### config.mk
export PLATFORM = asap7
export DESIGN_NAME = pattern_lock_controller
export DESIGN_NICKNAME = d
export VERILOG_FILES = /design/src/rtl/pattern_lock_controller.sv
export SDC_FILE = /design/constraint.sdc
export NUM_CORES = 1
export LEC_CHECK = 0
export BUFFER_PORTS_ARGS = -buffer_cell BUFx2_ASAP7_75t_R
export CAP_MARGIN = 25
export CORE_MARGIN = 1
export CORE_UTILIZATION = 40
export CORNER = BC
export CTS_CLUSTER_SIZE = 16
export DETAILED_ROUTE_END_ITERATION = 10
export PLACE_DENSITY = 0.6
export SYNTH_ARGS = -nofsm -noshare
export SYNTH_HDL_FRONTEND = slang
export SYNTH_SLANG_ARGS = --single-unit
### constraint.sdc
# times in ps, capacitances in fF
create_clock -name clk -period 215 [get_ports clk]
set_input_delay 21.5 -clock clk [delete_from_list [all_inputs] [get_ports clk]]
set_output_delay 21.5 -clock clk [all_outputs]
set_load 1 [all_outputs]
### src/rtl/pattern_lock_controller.sv
// pattern_lock_controller: multi-digit code entry, compare, reprogram and lockout FSM driving the RGB LED (lockout gated by PATTERN_LOCK_LOCKOUT_EN).
// action_in at cycle N updates state/idx/LEDs at edge N+1; no backpressure, action_in is dropped in PASS/FAIL/LOCKOUT.
module pattern_lock_controller #(
  parameter int PATTERN_LEN    = 4,
  parameter int MAX_FAILS      = 3,
  parameter int RESULT_CYCLES  = 50_000_000,
  parameter int LOCKOUT_CYCLES = 500_000_000
) (
  input  logic       clk,
  input  logic       reset,
  input  logic       action_in,
  input  logic       program_in,
  input  logic [3:0] code_in,
  output logic       led_r_out,
  output logic       led_g_out,
  output logic       led_b_out
);

  localparam int IDX_W   = (PATTERN_LEN > 1) ? $clog2(PATTERN_LEN) : 1;
  localparam int TMR_MAX = (RESULT_CYCLES > LOCKOUT_CYCLES) ? RESULT_CYCLES : LOCKOUT_CYCLES;
  localparam int TMR_W   = $clog2(TMR_MAX + 1);

  localparam logic [IDX_W-1:0] LAST_IDX    = IDX_W'(PATTERN_LEN - 1);
  localparam logic [3:0]       FAIL_SAT    = 4'(MAX_FAILS);
  localparam logic [TMR_W-1:0] RESULT_LOAD = TMR_W'(RESULT_CYCLES - 1);
`ifdef PATTERN_LOCK_LOCKOUT_EN
  localparam logic [TMR_W-1:0] LOCKOUT_LOAD = TMR_W'(LOCKOUT_CYCLES - 1);
`endif

  typedef enum logic [2:0] {ENTER, PASS, FAIL, LOCKOUT, PROGRAM} state_t;

  state_t           state, state_nxt;
  logic [IDX_W-1:0] idx, idx_nxt;
  logic             mismatch, mismatch_nxt;
  logic [3:0]       fail_cnt, fail_cnt_nxt;
  logic [TMR_W-1:0] timer, timer_nxt;
  logic [3:0]       pattern [PATTERN_LEN];
  logic             pat_we;
  logic             digit_diff;

  // LED bits are {r, g, b}
  function automatic logic [2:0] led_decode(input state_t s, input logic [IDX_W-1:0] i);
    logic [2:0] leds;
    leds = 3'b000;
    case (s)
      ENTER:   leds = {2'b00, (i != '0)};
      PASS:    leds = 3'b010;
      FAIL:    leds = 3'b100;
      LOCKOUT: leds = 3'b101;
      PROGRAM: leds = 3'b011;
      default: leds = 3'b000;
    endcase
    return leds;
  endfunction

  always_comb begin
    state_nxt    = state;
    idx_nxt      = idx;
    mismatch_nxt = mismatch;
    fail_cnt_nxt = fail_cnt;
    timer_nxt    = timer;
    pat_we       = 1'b0;
    digit_diff   = (code_in != pattern[idx]);
    case (state)
      ENTER: begin
        if (action_in) begin
          if (idx == LAST_IDX) begin
            idx_nxt      = '0;
            mismatch_nxt = 1'b0;
            timer_nxt    = RESULT_LOAD;
            if (!mismatch && !digit_diff) begin
              state_nxt    = PASS;
              fail_cnt_nxt = 4'd0;
            end else begin
              state_nxt    = FAIL;
              fail_cnt_nxt = (fail_cnt == FAIL_SAT) ? fail_cnt : fail_cnt + 4'd1;
            end
          end else begin
            mismatch_nxt = mismatch | digit_diff;
            idx_nxt      = idx + 1'b1;
          end
        end
      end
      PASS: begin
        if (timer == '0) state_nxt = program_in ? PROGRAM : ENTER;
        else             timer_nxt = timer - 1'b1;
      end
      FAIL: begin
        if (timer == '0) begin
`ifdef PATTERN_LOCK_LOCKOUT_EN
          if (fail_cnt == FAIL_SAT) begin
            state_nxt = LOCKOUT;
            timer_nxt = LOCKOUT_LOAD;
          end else begin
            state_nxt = ENTER;
          end
`else
          state_nxt = ENTER;
`endif
        end else begin
          timer_nxt = timer - 1'b1;
        end
      end
      LOCKOUT: begin
        if (timer == '0) begin
          state_nxt    = ENTER;
          fail_cnt_nxt = 4'd0;
        end else begin
          timer_nxt = timer - 1'b1;
        end
      end
      PROGRAM: begin
        if (action_in) begin
          pat_we = 1'b1;
          if (idx == LAST_IDX) begin
            idx_nxt   = '0;
            state_nxt = ENTER;
          end else begin
            idx_nxt = idx + 1'b1;
          end
        end
      end
      default: state_nxt = ENTER;
    endcase
  end

  // Reset also restores the default pattern, discarding any partial reprogramming
  always_ff @(posedge clk) begin
    if (reset) begin
      state    <= ENTER;
      idx      <= '0;
      mismatch <= 1'b0;
      fail_cnt <= 4'd0;
      timer    <= '0;
      for (int i = 0; i < PATTERN_LEN; i++) pattern[i] <= 4'(i);
      {led_r_out, led_g_out, led_b_out} <= 3'b000;
    end else begin
      state    <= state_nxt;
      idx      <= idx_nxt;
      mismatch <= mismatch_nxt;
      fail_cnt <= fail_cnt_nxt;
      timer    <= timer_nxt;
      if (pat_we) pattern[idx] <= code_in;
      {led_r_out, led_g_out, led_b_out} <= led_decode(state_nxt, idx_nxt);
    end
  end

endmodule
After elaboration in Yosys (flattened, before gate mapping). Memory sizes are Yosys's and may differ from the RTL's. A register that Yosys moved wholly into a read port is not among the register bits. Cells that the tools add are included.

$add $sub $neg: 2. Equal/unequal tests: 13. Multiplexer cells: 29. Bitwise gates (word level): 1. Reductions and logical operators: 14.

Operator list (number): 2-to-1 mux 29 bit (3); case mux 29 bit (2 select lines) (1); logical NOT 29 bit (1); subtractor 29 x 1 -> 29 bit, second input constant (1); 2-to-1 mux 3 bit (7); case mux 3 bit (5 select lines) (1); == test 3 x 2 -> 1 bit, second input constant (4); 2-to-1 mux 2 bit (6); case mux 3 bit (4 select lines) (1); 2-to-1 mux 1 bit (9); == test 3 x 1 -> 1 bit, second input constant (2); == test 3 bit, second input constant (2); logical NOT 3 bit (2); != test 2 bit, second input constant (3); 2-to-1 mux 4 bit (1); != test 4 bit (1); AND reduction 4 bit (1); nonzero test 2 bit (2); OR reduction 2 bit (2); OR reduction 4 bit (1); OR reduction 3 bit (1); adder 2 x 1 -> 2 bit, second input constant (1); == test 2 bit, second input constant (1); logical NOT 1 bit (2); other kinds (3) (3).

Bits in registers: 38. Memory bits (writable): 16. Input bits: 8. Output and inout port bits: 3. Logic and storage cells: 67. Memories kept: 1.

Memories: pattern (depth 4, bits a word 4, read ports 1, clocked after memory_dff 1, write ports 4, line 37) `logic [3:0] pattern [PATTERN_LEN];`.

Longest topological paths before layout. Gate-level depths: netlist (run 1).

Word-level depth: 9. Depth in mapped cells: 9. Gate-level depth less buffers: 7.

Worst setup path before layout (run 1). Ideal clock, no wire load.

Kind: register to register. From: register timer[17]. To: register timer[12]. Setup time: 15.1 ps. Arrival time: 217.1 ps. Required time: 199.9 ps. Slack: -17.2 ps. Cell stages (with the launch flop): 9. Path buffers: 1. Clock period less this slack: 232.2 ps. Cell sequence: DFFHQNx1 > AND5x2 > AND5x2 > AOI21x1 > BUFx6f > AND3x2 > AND3x1 > XNOR2x1 > OA21x2.

Longest elaborated chain between the ends: 3.

RTL lines: start: declaration (line 36) `logic [TMR_W-1:0] timer, timer_nxt;`; start signal: assignment (line 142) `timer <= timer_nxt;`; logical NOT 29 bit (line 85, 89, 105); != test 2 bit (no source line); AND reduction 4 bit (no source line).

No other way between the ends. A chain may end at the register's enable or synchronous reset.

Worst setup path in the final report (run 1).
From: register timer[27]. To: register timer[8].

The elaborated chain is that of the path after synthesis.

==> reports/results.tsv, run 1 <==
stage	metric	value	unit
logic_synthesis	synthArstFlopShare	0	%
pwr	peakVddDrop	4253	µV
sta	relSlewSlack	80.21	%
logic_synthesis	ys_warn_count	1	
global_route	use_m2	15.68	%
logic_synthesis	ys_types	30	
sta	rsz0062_at_grt	true	
logic_synthesis	ys_ff_latch	53	
floorplan	die-area	148.0	µm²
clocking	clockBufferDepth	2	
routing	totalWireLength	718	µm
sta	fin_crit	213.4	ps
sta	finalWorstSetupSlack	1.615	ps
logic_synthesis	yosys.area_share.adder	0	%
sta	finalSetupViolCount	0	
logic_synthesis	synthCells	307	
layout	most-common-layout-cells	BUFx3, DFFHQNx1, OA21x2, AND3x1, AND2x2	
sta	skew	4.083	ps
routing	vias	2850	
floorplan	die_x	12.17	µm
logic_synthesis	postSynthAreaPerCell	0.1347	µm²
global_route	grt_pass1_vias	2710	
place	io_buffer_count	10	
logic_synthesis	synth_comb_area_leader	simple AND/OR/NAND/NOR gates	
job	max_cap_viol_count	0	
logic_synthesis	yosysSeqAreaShare	37.38	%
clocking	clkLatencyLatePin	43	ps
layout	multi_input_area	23.93	µm²
layout	fillers	509	
routing	drc_errors	0	
logic_synthesis	synthSimpleGateAreaFrac	28.24	%
logic_synthesis	synth_top_area_share	37.38	%
place	hpwl	531.7	µm
layout	fin_cells	455	
place	dpl_cell_area	48.39	µm²
sta	fin_setup_tns	0	ps
global_route	track_usage	6.188	%
place	post-place-ws	-3.734	ps
layout	antenna_cells	0	
logic_synthesis	syn_nets	315	
sta	final_max_slew_viol_count	0	
routing	viasPerCell	6.264	
floorplan	chipHeight	12.17	µm
routing	drt-initial-drc-count	58	
floorplan	start_util	40.99	%
logic_synthesis	synth_area_leader_cell	DFFHQNx1	
routing	ant_nets	0	
global_route	busiest_layer	M2	
clocking	numCtsBuffers	5	
sta	fin_crit_sh	99.25	%
layout	area_growth	20.98	%
worst_setup_path	critPathRequiredTime	250	ps
worst_setup_path	crit_fanout	8	
floorplan	coreArea	100.9	µm²
place	dp.cells	435	
outcome	status	completed	
clocking	cts_sinks	53	
layout	drive_gt1_share	48.56	%
routing	drt-pass1-iter-count	4	
layout	layout_commonest_cell	BUFx3	
pwr	powerDensity	14700	nW/µm²
global_route	globalRouteOverflowTotal	0	
logic_synthesis	synth_area	41.35	µm²
logic_synthesis	yosys.area_share.xor_xnor	10.68	%
global_route	grt_pass1_wl	1.205	mm
logic_synthesis	synth_compound_area_share	18.37	%
global_route	grt_max_degree	28	
clocking	htreeDepth	2	
layout	nets	389	
logic_synthesis	synth_area_leaders	DFFHQNx1, OA21x2, XNOR2x2	
worst_setup_path	cp-end-kind	register	
layout	layout.area.seq	15.47	µm²
routing	post_drt_wl_per_cell	1.578	µm
min_path	worstHoldPathType	input port to register	
sta	worst_slew_pin_slew	63.31	ps
global_route	grt_use_m4	1.586	%
worst_setup_path	worstPathArrival	249	ps
place	gp_congestion	0.5412	
sta	final-hold-violation-count	0	
clocking	clk_pin_slew_worst_paths	34	ps
floorplan	num_rows	37	
logic_synthesis	ys.flop_type	DFFHQNx1	
global_route	use_m3	11.51	%
layout	final_area	50.02	µm²
pwr	p_leak	39.32	nW
floorplan	io_pins	11	
pwr	power.total	735.6	µW
worst_setup_path	startpoint_type	register	
clocking	cts_root_buf	BUFx2	
sta	fmax	4686	MHz
clocking	cts_tree	done	
worst_setup_path	critical_path_class	register to register	
-- per-layer routing --
metal  share of wire [%]  wire [µm]
M2                    47        338
M3                    46        328
M4                   5.4         39
M5                   1.5         11
M6                     0          0
M7                     0          0
-- state kept, by name (all words and copies together) (netlist names) --
name,flops
led_g_out,1
pattern,16
timer,29
state,2
led_r_out,1
led_b_out,1
mismatch,1
idx,2
-- timing repair --
item,CTS,global route
endpoints found under the setup margin,1,11
endpoints found under the hold margin,8,1
gates resized for setup,0,1
setup buffers,4,4
hold buffers,4,1
pin swaps,2,4
-- report_power, final --
part	total [mW]	internal [mW]	switching, mW
registers	0.387	0.382	0.00542
logic	0.185	0.103	0.0816
clock network	0.164	0.0489	0.115
-- path summary, 6_finish.rpt --
| path | start | to | slack [ps] | cells after the start |
|---|---|---|---|---|
| hold reg to reg | pattern[3][2]$_DFFE_PP_ | pattern[3][2]$_DFFE_PP_ | 36 | 1 |
| setup / recovery | timer[27]$_SDFFE_PP0P_ | timer[8]$_SDFFE_PP0P_ | 2 | 8 |
| hold / removal | code_in[2] | pattern[0][2]$_SDFFCE_PN0P_ | 2 | 3 |
| setup reg to reg | timer[27]$_SDFFE_PP0P_ | timer[8]$_SDFFE_PP0P_ | 2 | 8 |
-- cells by family (layout without fill, tap and decap cells) --
logic type	count (synthesis)	in the layout
simple gates	118	118
buf+inv	36	110
flops	53	53
compound gates	73	73
xor+xnor	27	27
-- Yosys cell counts (all sizes together), types with 5 or more instances --
cell / instances
OA211: 6
OA21: 33
DFFHQN: 53
AOI21: 7
AND4: 15
XNOR2: 25
OR3: 14
AND5: 5
NOR2: 9
INV: 23
BUF: 13
NAND2: 10
AND2: 25
OAI21: 9
AND3: 32
AO21: 17
-- layout make-up --
type                            count  share of cell area (%)
Clock buffer                        7                   1.108
Multi-Input combinational cell    218                   47.83
Sequential cell                    53                   30.92
Timing Repair Buffer               80                   13.79
Tap cell                           74                   4.314
Inverter                           23                   2.040
-- metrics by stage --
step                utilization [%]  hold WS (ps)
floorplan                         -         25.08
global placement              47.97         34.74
detailed placement            47.97         35.36
CTS                           49.15        0.5951
global route                  49.59      -0.06990
finish                        49.59         2.498
-- worst max-delay path, stage by stage (launching register included) --
cell,delay (ps)
DFFHQNx1,47
AND4x1,21
AND5x2,25
AOI21x1,21
BUFx6f,20
AND3x1,21
AND2x2,19
XNOR2x1,16
AND2x2,15
Power figures use the tool's default switching activity.
==> run 2, diff against run 1 <==
- ABC_AREA: default -> 1
- PLACE_DENSITY: 0.6 -> default
- clock period: 215 -> 240 ps (I/O delays scaled with it)
==> run 2 against run 1 <==
Against the previous run: combinational power rose by 29%; count of clock-buffer cells in the layout unchanged; design area grew 3.1%; non-clock buffer count decreased by 46; power increased by 8.9%; synthesized cell count rose by 25%; final cell count rose by 8.6%; via count up 9.5%; critical endpoint is now timer[6]$_SDFFE_PP0P_; largest power group unchanged.
==> reports/results.tsv, run 2 <==
stage	metric	value	unit
floorplan	die_x	12.77	µm
logic_synthesis	synth.most_common_cell	INVx1	
outcome	status	completed	
pwr	p_comb_share	29.7	%
global_route	grt_pass1_wl	1.314	mm
layout	largest_register_ff_count	29	
layout	final_area	51.58	µm²
pwr	peakVddDrop	4209	µV
pwr	switchingPower	267.9	µW
routing	drt-pass1-iter-count	3	
layout	largestRegisters	timer (29), pattern (16)	
sta	fin_crit_sh	97.71	%
sta	fmax	4264	MHz
logic_synthesis	syn_nets	392	
routing	post_drt_wl_per_cell	1.607	µm
sta	worst_slew_pin_slew	68.19	ps
clocking	cts_tree	done	
floorplan	io_pins	11	
clocking	clockBufferDepth	2	
worst_setup_path	worstPathCellList	NAND2x2 > NOR2x2 > NAND2x2 > NOR2x2 > NAND2x2 > OAI21x1 > NAND2x2 > BUFx6f > NAND2x2 > AND2x2 > AOI21x1	
global_route	track_usage	6.099	%
logic_synthesis	synthArstFlopShare	0	%
worst_setup_path	cpMostUsedCell	NAND2x2	
sta	fin_setup_tns	0	ps
worst_setup_path	crit_fanout	8	
floorplan	coreArea	112.6	µm²
layout	drive_gt1_share	22.84	%
place	hpwl	604.1	µm
floorplan	die-area	163.0	µm²
logic_synthesis	synth_area	46.36	µm²
logic_synthesis	synth_top_area_share	33.33	%
layout	area_growth	11.26	%
pwr	sw_frac_of_total	33.45	%
sta	rsz0062_at_grt	true	
floorplan	num_rows	39	
global_route	globalRouteOverflowTotal	0	
pwr	p_leak	34.38	nW
sta	finalSetupViolCount	0	
logic_synthesis	ys_types	29	
clocking	clk_pin_slew_worst_paths	24	ps
worst_setup_path	critPathRequiredTime	274	ps
place	gp_congestion	0.5168	
clocking	cts_sinks	53	
place	dpl_cell_area	50.27	µm²
routing	drc_errors	0	
routing	drt-initial-drc-count	67	
logic_synthesis	postSynthAreaPerCell	0.1207	µm²
clocking	cts_setup_buffers	0	
worst_setup_path	ff2ff_setup_slack	6	ps
clocking	numCtsBuffers	5	
worst_setup_path	worstPathArrival	268	ps
layout	top_register	timer	
routing	totalWireLength	794	µm
layout	nets	423	
worst_setup_path	critical_path_class	register to register	
logic_synthesis	synth_area_leader_cell	DFFHQNx1	
global_route	grt_pass1_vias	2915	
sta	skew	4.550	ps
clocking	clkLatencyLatePin	46	ps
clocking	cts_root_buf	BUFx4	
job	max_cap_viol_count	0	
worst_setup_path	cp-end-kind	register	
logic_synthesis	synth_area_leaders	DFFHQNx1, NOR2x1, NAND2x1	
floorplan	chipHeight	12.77	µm
pwr	p_int	532.8	µW
worst_setup_path	cp_slowest_cell	DFFHQNx1	
logic_synthesis	ys.flop_type	DFFHQNx1	
place	dp.cells	482	
layout	fin_cells	494	
layout	most-common-layout-cells	INVx1, DFFHQNx1, NOR2x1, NAND2x1, OAI21x1	
routing	viasPerCell	6.318	
global_route	grt_max_degree	22	
pwr	seqPwrFrac	44.3	%
worst_setup_path	startpoint_type	register	
min_path	worstHoldPathType	input port to register	
layout	antenna_cells	0	
pwr	p_clk_share	26.0	%
routing	vias	3121	
pwr	powerDensity	15520	nW/µm²
logic_synthesis	ys_ff_latch	53	
logic_synthesis	ys_warn_count	1	
layout	layout_commonest_cell	INVx1	
sta	relSlewSlack	78.69	%
floorplan	start_util	41.18	%
sta	fin_crit	234.5	ps
sta	final_max_slew_viol_count	0	
worst_setup_path	critPathMaxStageDelay	51	ps
logic_synthesis	ys_top_cells_by_count	INVx1, DFFHQNx1, NOR2x1, NAND2x1, OAI21x1	
logic_synthesis	synthCells	384	
place	io_buffer_count	10	
layout	final_core_util	45.82	%
logic_synthesis	yosysSeqAreaShare	33.33	%
routing	ant_nets	0	
sta	final-hold-violation-count	0	
clocking	htreeDepth	2	
-- run 2: changes by cell type after synthesis, moves of 19 or more --
cell,before,now
NOR2x1,9,52
INVx1,23,64
NAND2x1,10,38
OA21x2,33,12
OAI21x1,9,28
XNOR2x2,19,0
-- run 2: logic make-up after synthesis --
logic type      after synthesis  share of synthesized area (%)
buf+inv                      76                          8.239
flops                        53                          33.33
compound gates               93                          22.67
simple gates                151                          31.95
xor+xnor                     11                          3.805
-- run 2: layout make-up --
type	count	area, µm²
Tap cell	78	2.274
Inverter	66	2.916
Sequential cell	53	15.45
Multi-Input combinational cell	255	27.15
Clock buffer	7	0.8602
Fill cell	574	61.00
Timing Repair Buffer	34	2.829
Clock inverter	1	0.1021
-- run 2: metal layers --
layer / global-route usage (%) / wire [µm]
M2: 15.31 / 374
M3: 11.63 / 373
M4: 1.409 / 35
M5: 1.430 / 11
M6: 0 / 0
M7: 0 / 0
-- run 2: final timing paths --
kind                                       to  cells past startpoint                         from
setup / recovery        timer[6]$_SDFFE_PP0P_                     11        timer[1]$_SDFFE_PP0P_
hold / removal          mismatch$_SDFFE_PP0P_                      3                    action_in
setup reg to reg        timer[6]$_SDFFE_PP0P_                     11        timer[1]$_SDFFE_PP0P_
hold reg to reg   pattern[1][0]$_SDFFCE_PN1P_                      1  pattern[1][0]$_SDFFCE_PN1P_
-- run 2: power groups by stage --
stage               Combinational (mW)  Sequential, mW  Clock, mW
finish                           0.238           0.355      0.209
global route                     0.249           0.355      0.220
CTS                              0.238           0.355      0.212
detailed placement               0.236           0.368          0
global placement                 0.235           0.368          0
floorplan                        0.203           0.368          0
-- run 2: stage by stage --
step	hold slack (ps)	setup slack, ps	total power, mW
2_1_floorplan	28.01	10.54	0.5713
3_3_place_gp	35.13	9.389	0.6035
3_5_place_dp	35.17	6.848	0.6045
4_1_cts	1.041	5.396	0.8043
5_1_grt	1.354	-1.316	0.8245
6_report	2.698	5.501	0.8007
-- run 2: critical path, delay by kind of cell (launching register included) --
kind | cells | cell delay [ps]
buf+inv | 1 | 21
simple gates | 8 | 124
flops | 1 | 51
compound gates | 2 | 23
-- run 2: timing repair --
item / in CTS / in global routing
endpoints found under the setup margin: 0 / 1
gates resized for setup: 0 / 1
endpoints found under the hold margin: 10 / 0
hold buffers: 4 / 0
==> run 3, diff against run 2 <==
- CORE_ASPECT_RATIO: default -> 1.25
- MAX_ROUTING_LAYER: default -> M5
- RECOVER_POWER: default -> 50
==> run 3 against run 2 <==
Against the previous run: combinational power is essentially flat; wire length grew 1.0%; critical path depth did not move; die area increased by 0.16%; critical endpoint unchanged; highest routed layer unchanged; critical path type unchanged.
==> reports/results.tsv, run 3 (same netlist as run 2, synthesis figures left out) <==
stage	metric	value	unit
routing	drc_errors	0	
clocking	htreeDepth	2	
routing	drt-pass1-iter-count	3	
floorplan	die_x	11.63	µm
layout	largestRegisters	timer (29), pattern (16)	
routing	totalWireLength	802	µm
clocking	clkLatencyLatePin	45	ps
global_route	globalRouteOverflowTotal	0	
floorplan	io_pins	11	
sta	final_max_slew_viol_count	0	
sta	skew	3.538	ps
routing	post_drt_wl_per_cell	1.582	µm
sta	worst_slew_pin_slew	59.10	ps
floorplan	num_rows	44	
worst_setup_path	worstPathCellList	NAND2x2 > NOR2x2 > NAND2x2 > NOR2x2 > NAND2x2 > OAI21x1 > NAND2x2 > BUFx6f > NAND2x2 > AND2x2 > AOI21x1	
clocking	cts_root_buf	BUFx4	
worst_setup_path	cp-end-kind	register	
layout	final_core_util	45.85	%
global_route	grt_pass1_wl	1.344	mm
sta	fmax	4309	MHz
clocking	clk_pin_slew_worst_paths	22	ps
sta	fin_hold_ws	2.589	ps
place	post-place-ws	1.329	ps
worst_setup_path	critPathLaunch	timer[1]$_SDFFE_PP0P_	
sta	finalSetupViolCount	0	
layout	top_register	timer	
pwr	peakVddDrop	3977	µV
layout	antenna_cells	0	
floorplan	chipHeight	14.04	µm
floorplan	start_util	40.83	%
worst_setup_path	critical_path_class	register to register	
layout	area_growth	12.30	%
layout	largest_register_ff_count	29	
routing	vias	3018	
layout	layout_commonest_cell	INVx1	
sta	fin_crit_sh	96.70	%
sta	finalWorstSetupSlack	7.915	ps
sta	fin_crit	232.1	ps
sta	relSlewSlack	81.53	%
worst_setup_path	startpoint_type	register	
place	hpwl	617.9	µm
min_path	worstHoldPathType	input port to register	
pwr	p_leak	34.80	nW
clocking	cts_tree	done	
sta	fin_setup_tns	0	ps
pwr	powerDensity	14960	nW/µm²
worst_setup_path	r2r-start	timer[1]$_SDFFE_PP0P_	
global_route	track_usage	8.338	%
place	io_buffer_count	10	
routing	drt-initial-drc-count	40	
outcome	status	completed	
clocking	clockBufferDepth	2	
clocking	cts_sinks	53	
worst_setup_path	cp_slowest_cell	DFFHQNx1	
worst_setup_path	cpMostUsedCell	NAND2x2	
min_path	hp-start	code_in[1]	
layout	drive_gt1_share	23.39	%
floorplan	coreArea	113.5	µm²
worst_setup_path	worstPathArrival	266	ps
routing	viasPerCell	5.953	
worst_setup_path	critPathMaxStageDelay	50	ps
global_route	grt_max_degree	19	
sta	final-hold-violation-count	0	
job	max_cap_viol_count	0	
worst_setup_path	crit_fanout	8	
clocking	numCtsBuffers	5	
place	gp_congestion	0.5315	
sta	rsz0062_at_grt	false	
layout	nets	427	
worst_setup_path	critPathRequiredTime	274	ps
layout	most-common-layout-cells	INVx1, DFFHQNx1, NOR2x1, NAND2x1, OAI21x1	
global_route	grt_pass1_vias	2994	
pwr	power.total	779.0	µW
routing	ant_nets	0	
floorplan	die-area	163.2	µm²
-- run 3: cell count changes in the layout (fill, tap and decap cells not counted), sizes merged --
cell and change:
BUF +3
-- run 3: final timing paths --
path / endpoint / slack, ps / cells after the start
min: pattern[2][1]$_SDFFCE_PN1P_ / 3 / 3
max reg2reg: timer[6]$_SDFFE_PP0P_ / 8 / 11
max: timer[6]$_SDFFE_PP0P_ / 8 / 11
min reg2reg: pattern[1][0]$_SDFFCE_PN1P_ / 36 / 1
-- run 3: where the power goes --
part           switching, mW  internal [mW]
registers            0.00791          0.346
logic                  0.144         0.0925
clock network          0.108         0.0809
-- run 3: area by class of cell --
| type | count | area (µm²) |
|---|---|---|
| fill | 603 | 61.48 |
| multi-input combinational | 255 | 27.15 |
| sequential | 53 | 15.45 |
| timing repair buffer | 38 | 3.164 |
| inverter | 66 | 2.916 |
| tap | 88 | 2.566 |
| clock buffer | 6 | 0.7436 |
| clock inverter | 1 | 0.07290 |
-- run 3: routing by layer --
| layer | routed length (µm) | vias to the layer above | track usage, % |
|---|---|---|---|
| M2 | 310 | 1640 | 12.75 |
| M1 | - | 1300 | - |
| M3 | 449 | 66 | 15.02 |
| M4 | 26 | 12 | 1.178 |
| M5 | 15 | 0 | 1.697 |
| M7 | 0 | - | - |
| M6 | 0 | 0 | - |
-- run 3: through the flow --
stage	instances	instance area, µm²
2_1_floorplan	384	46.36
3_3_place_gp	491	50.48
3_5_place_dp	491	50.48
4_1_cts	501	51.51
5_1_grt	507	52.07
6_report	507	52.07
-- run 3: repair_timing --
item | CTS | global route
hold endpoints to repair | 6 | 1
hold buffers | 3 | 1
setup endpoints to repair | 0 | 3
setup buffers | 0 | 5
gates resized for setup | 0 | 1
-- run 3: critical path: cells and delay by family (launching register included) --
kind                   cells  cell delay [ps]
AND/OR/NAND/NOR            8              125
flip-flops                 1               50
AO/OA/AOI/OAI              2               23
buffers and inverters      1               21
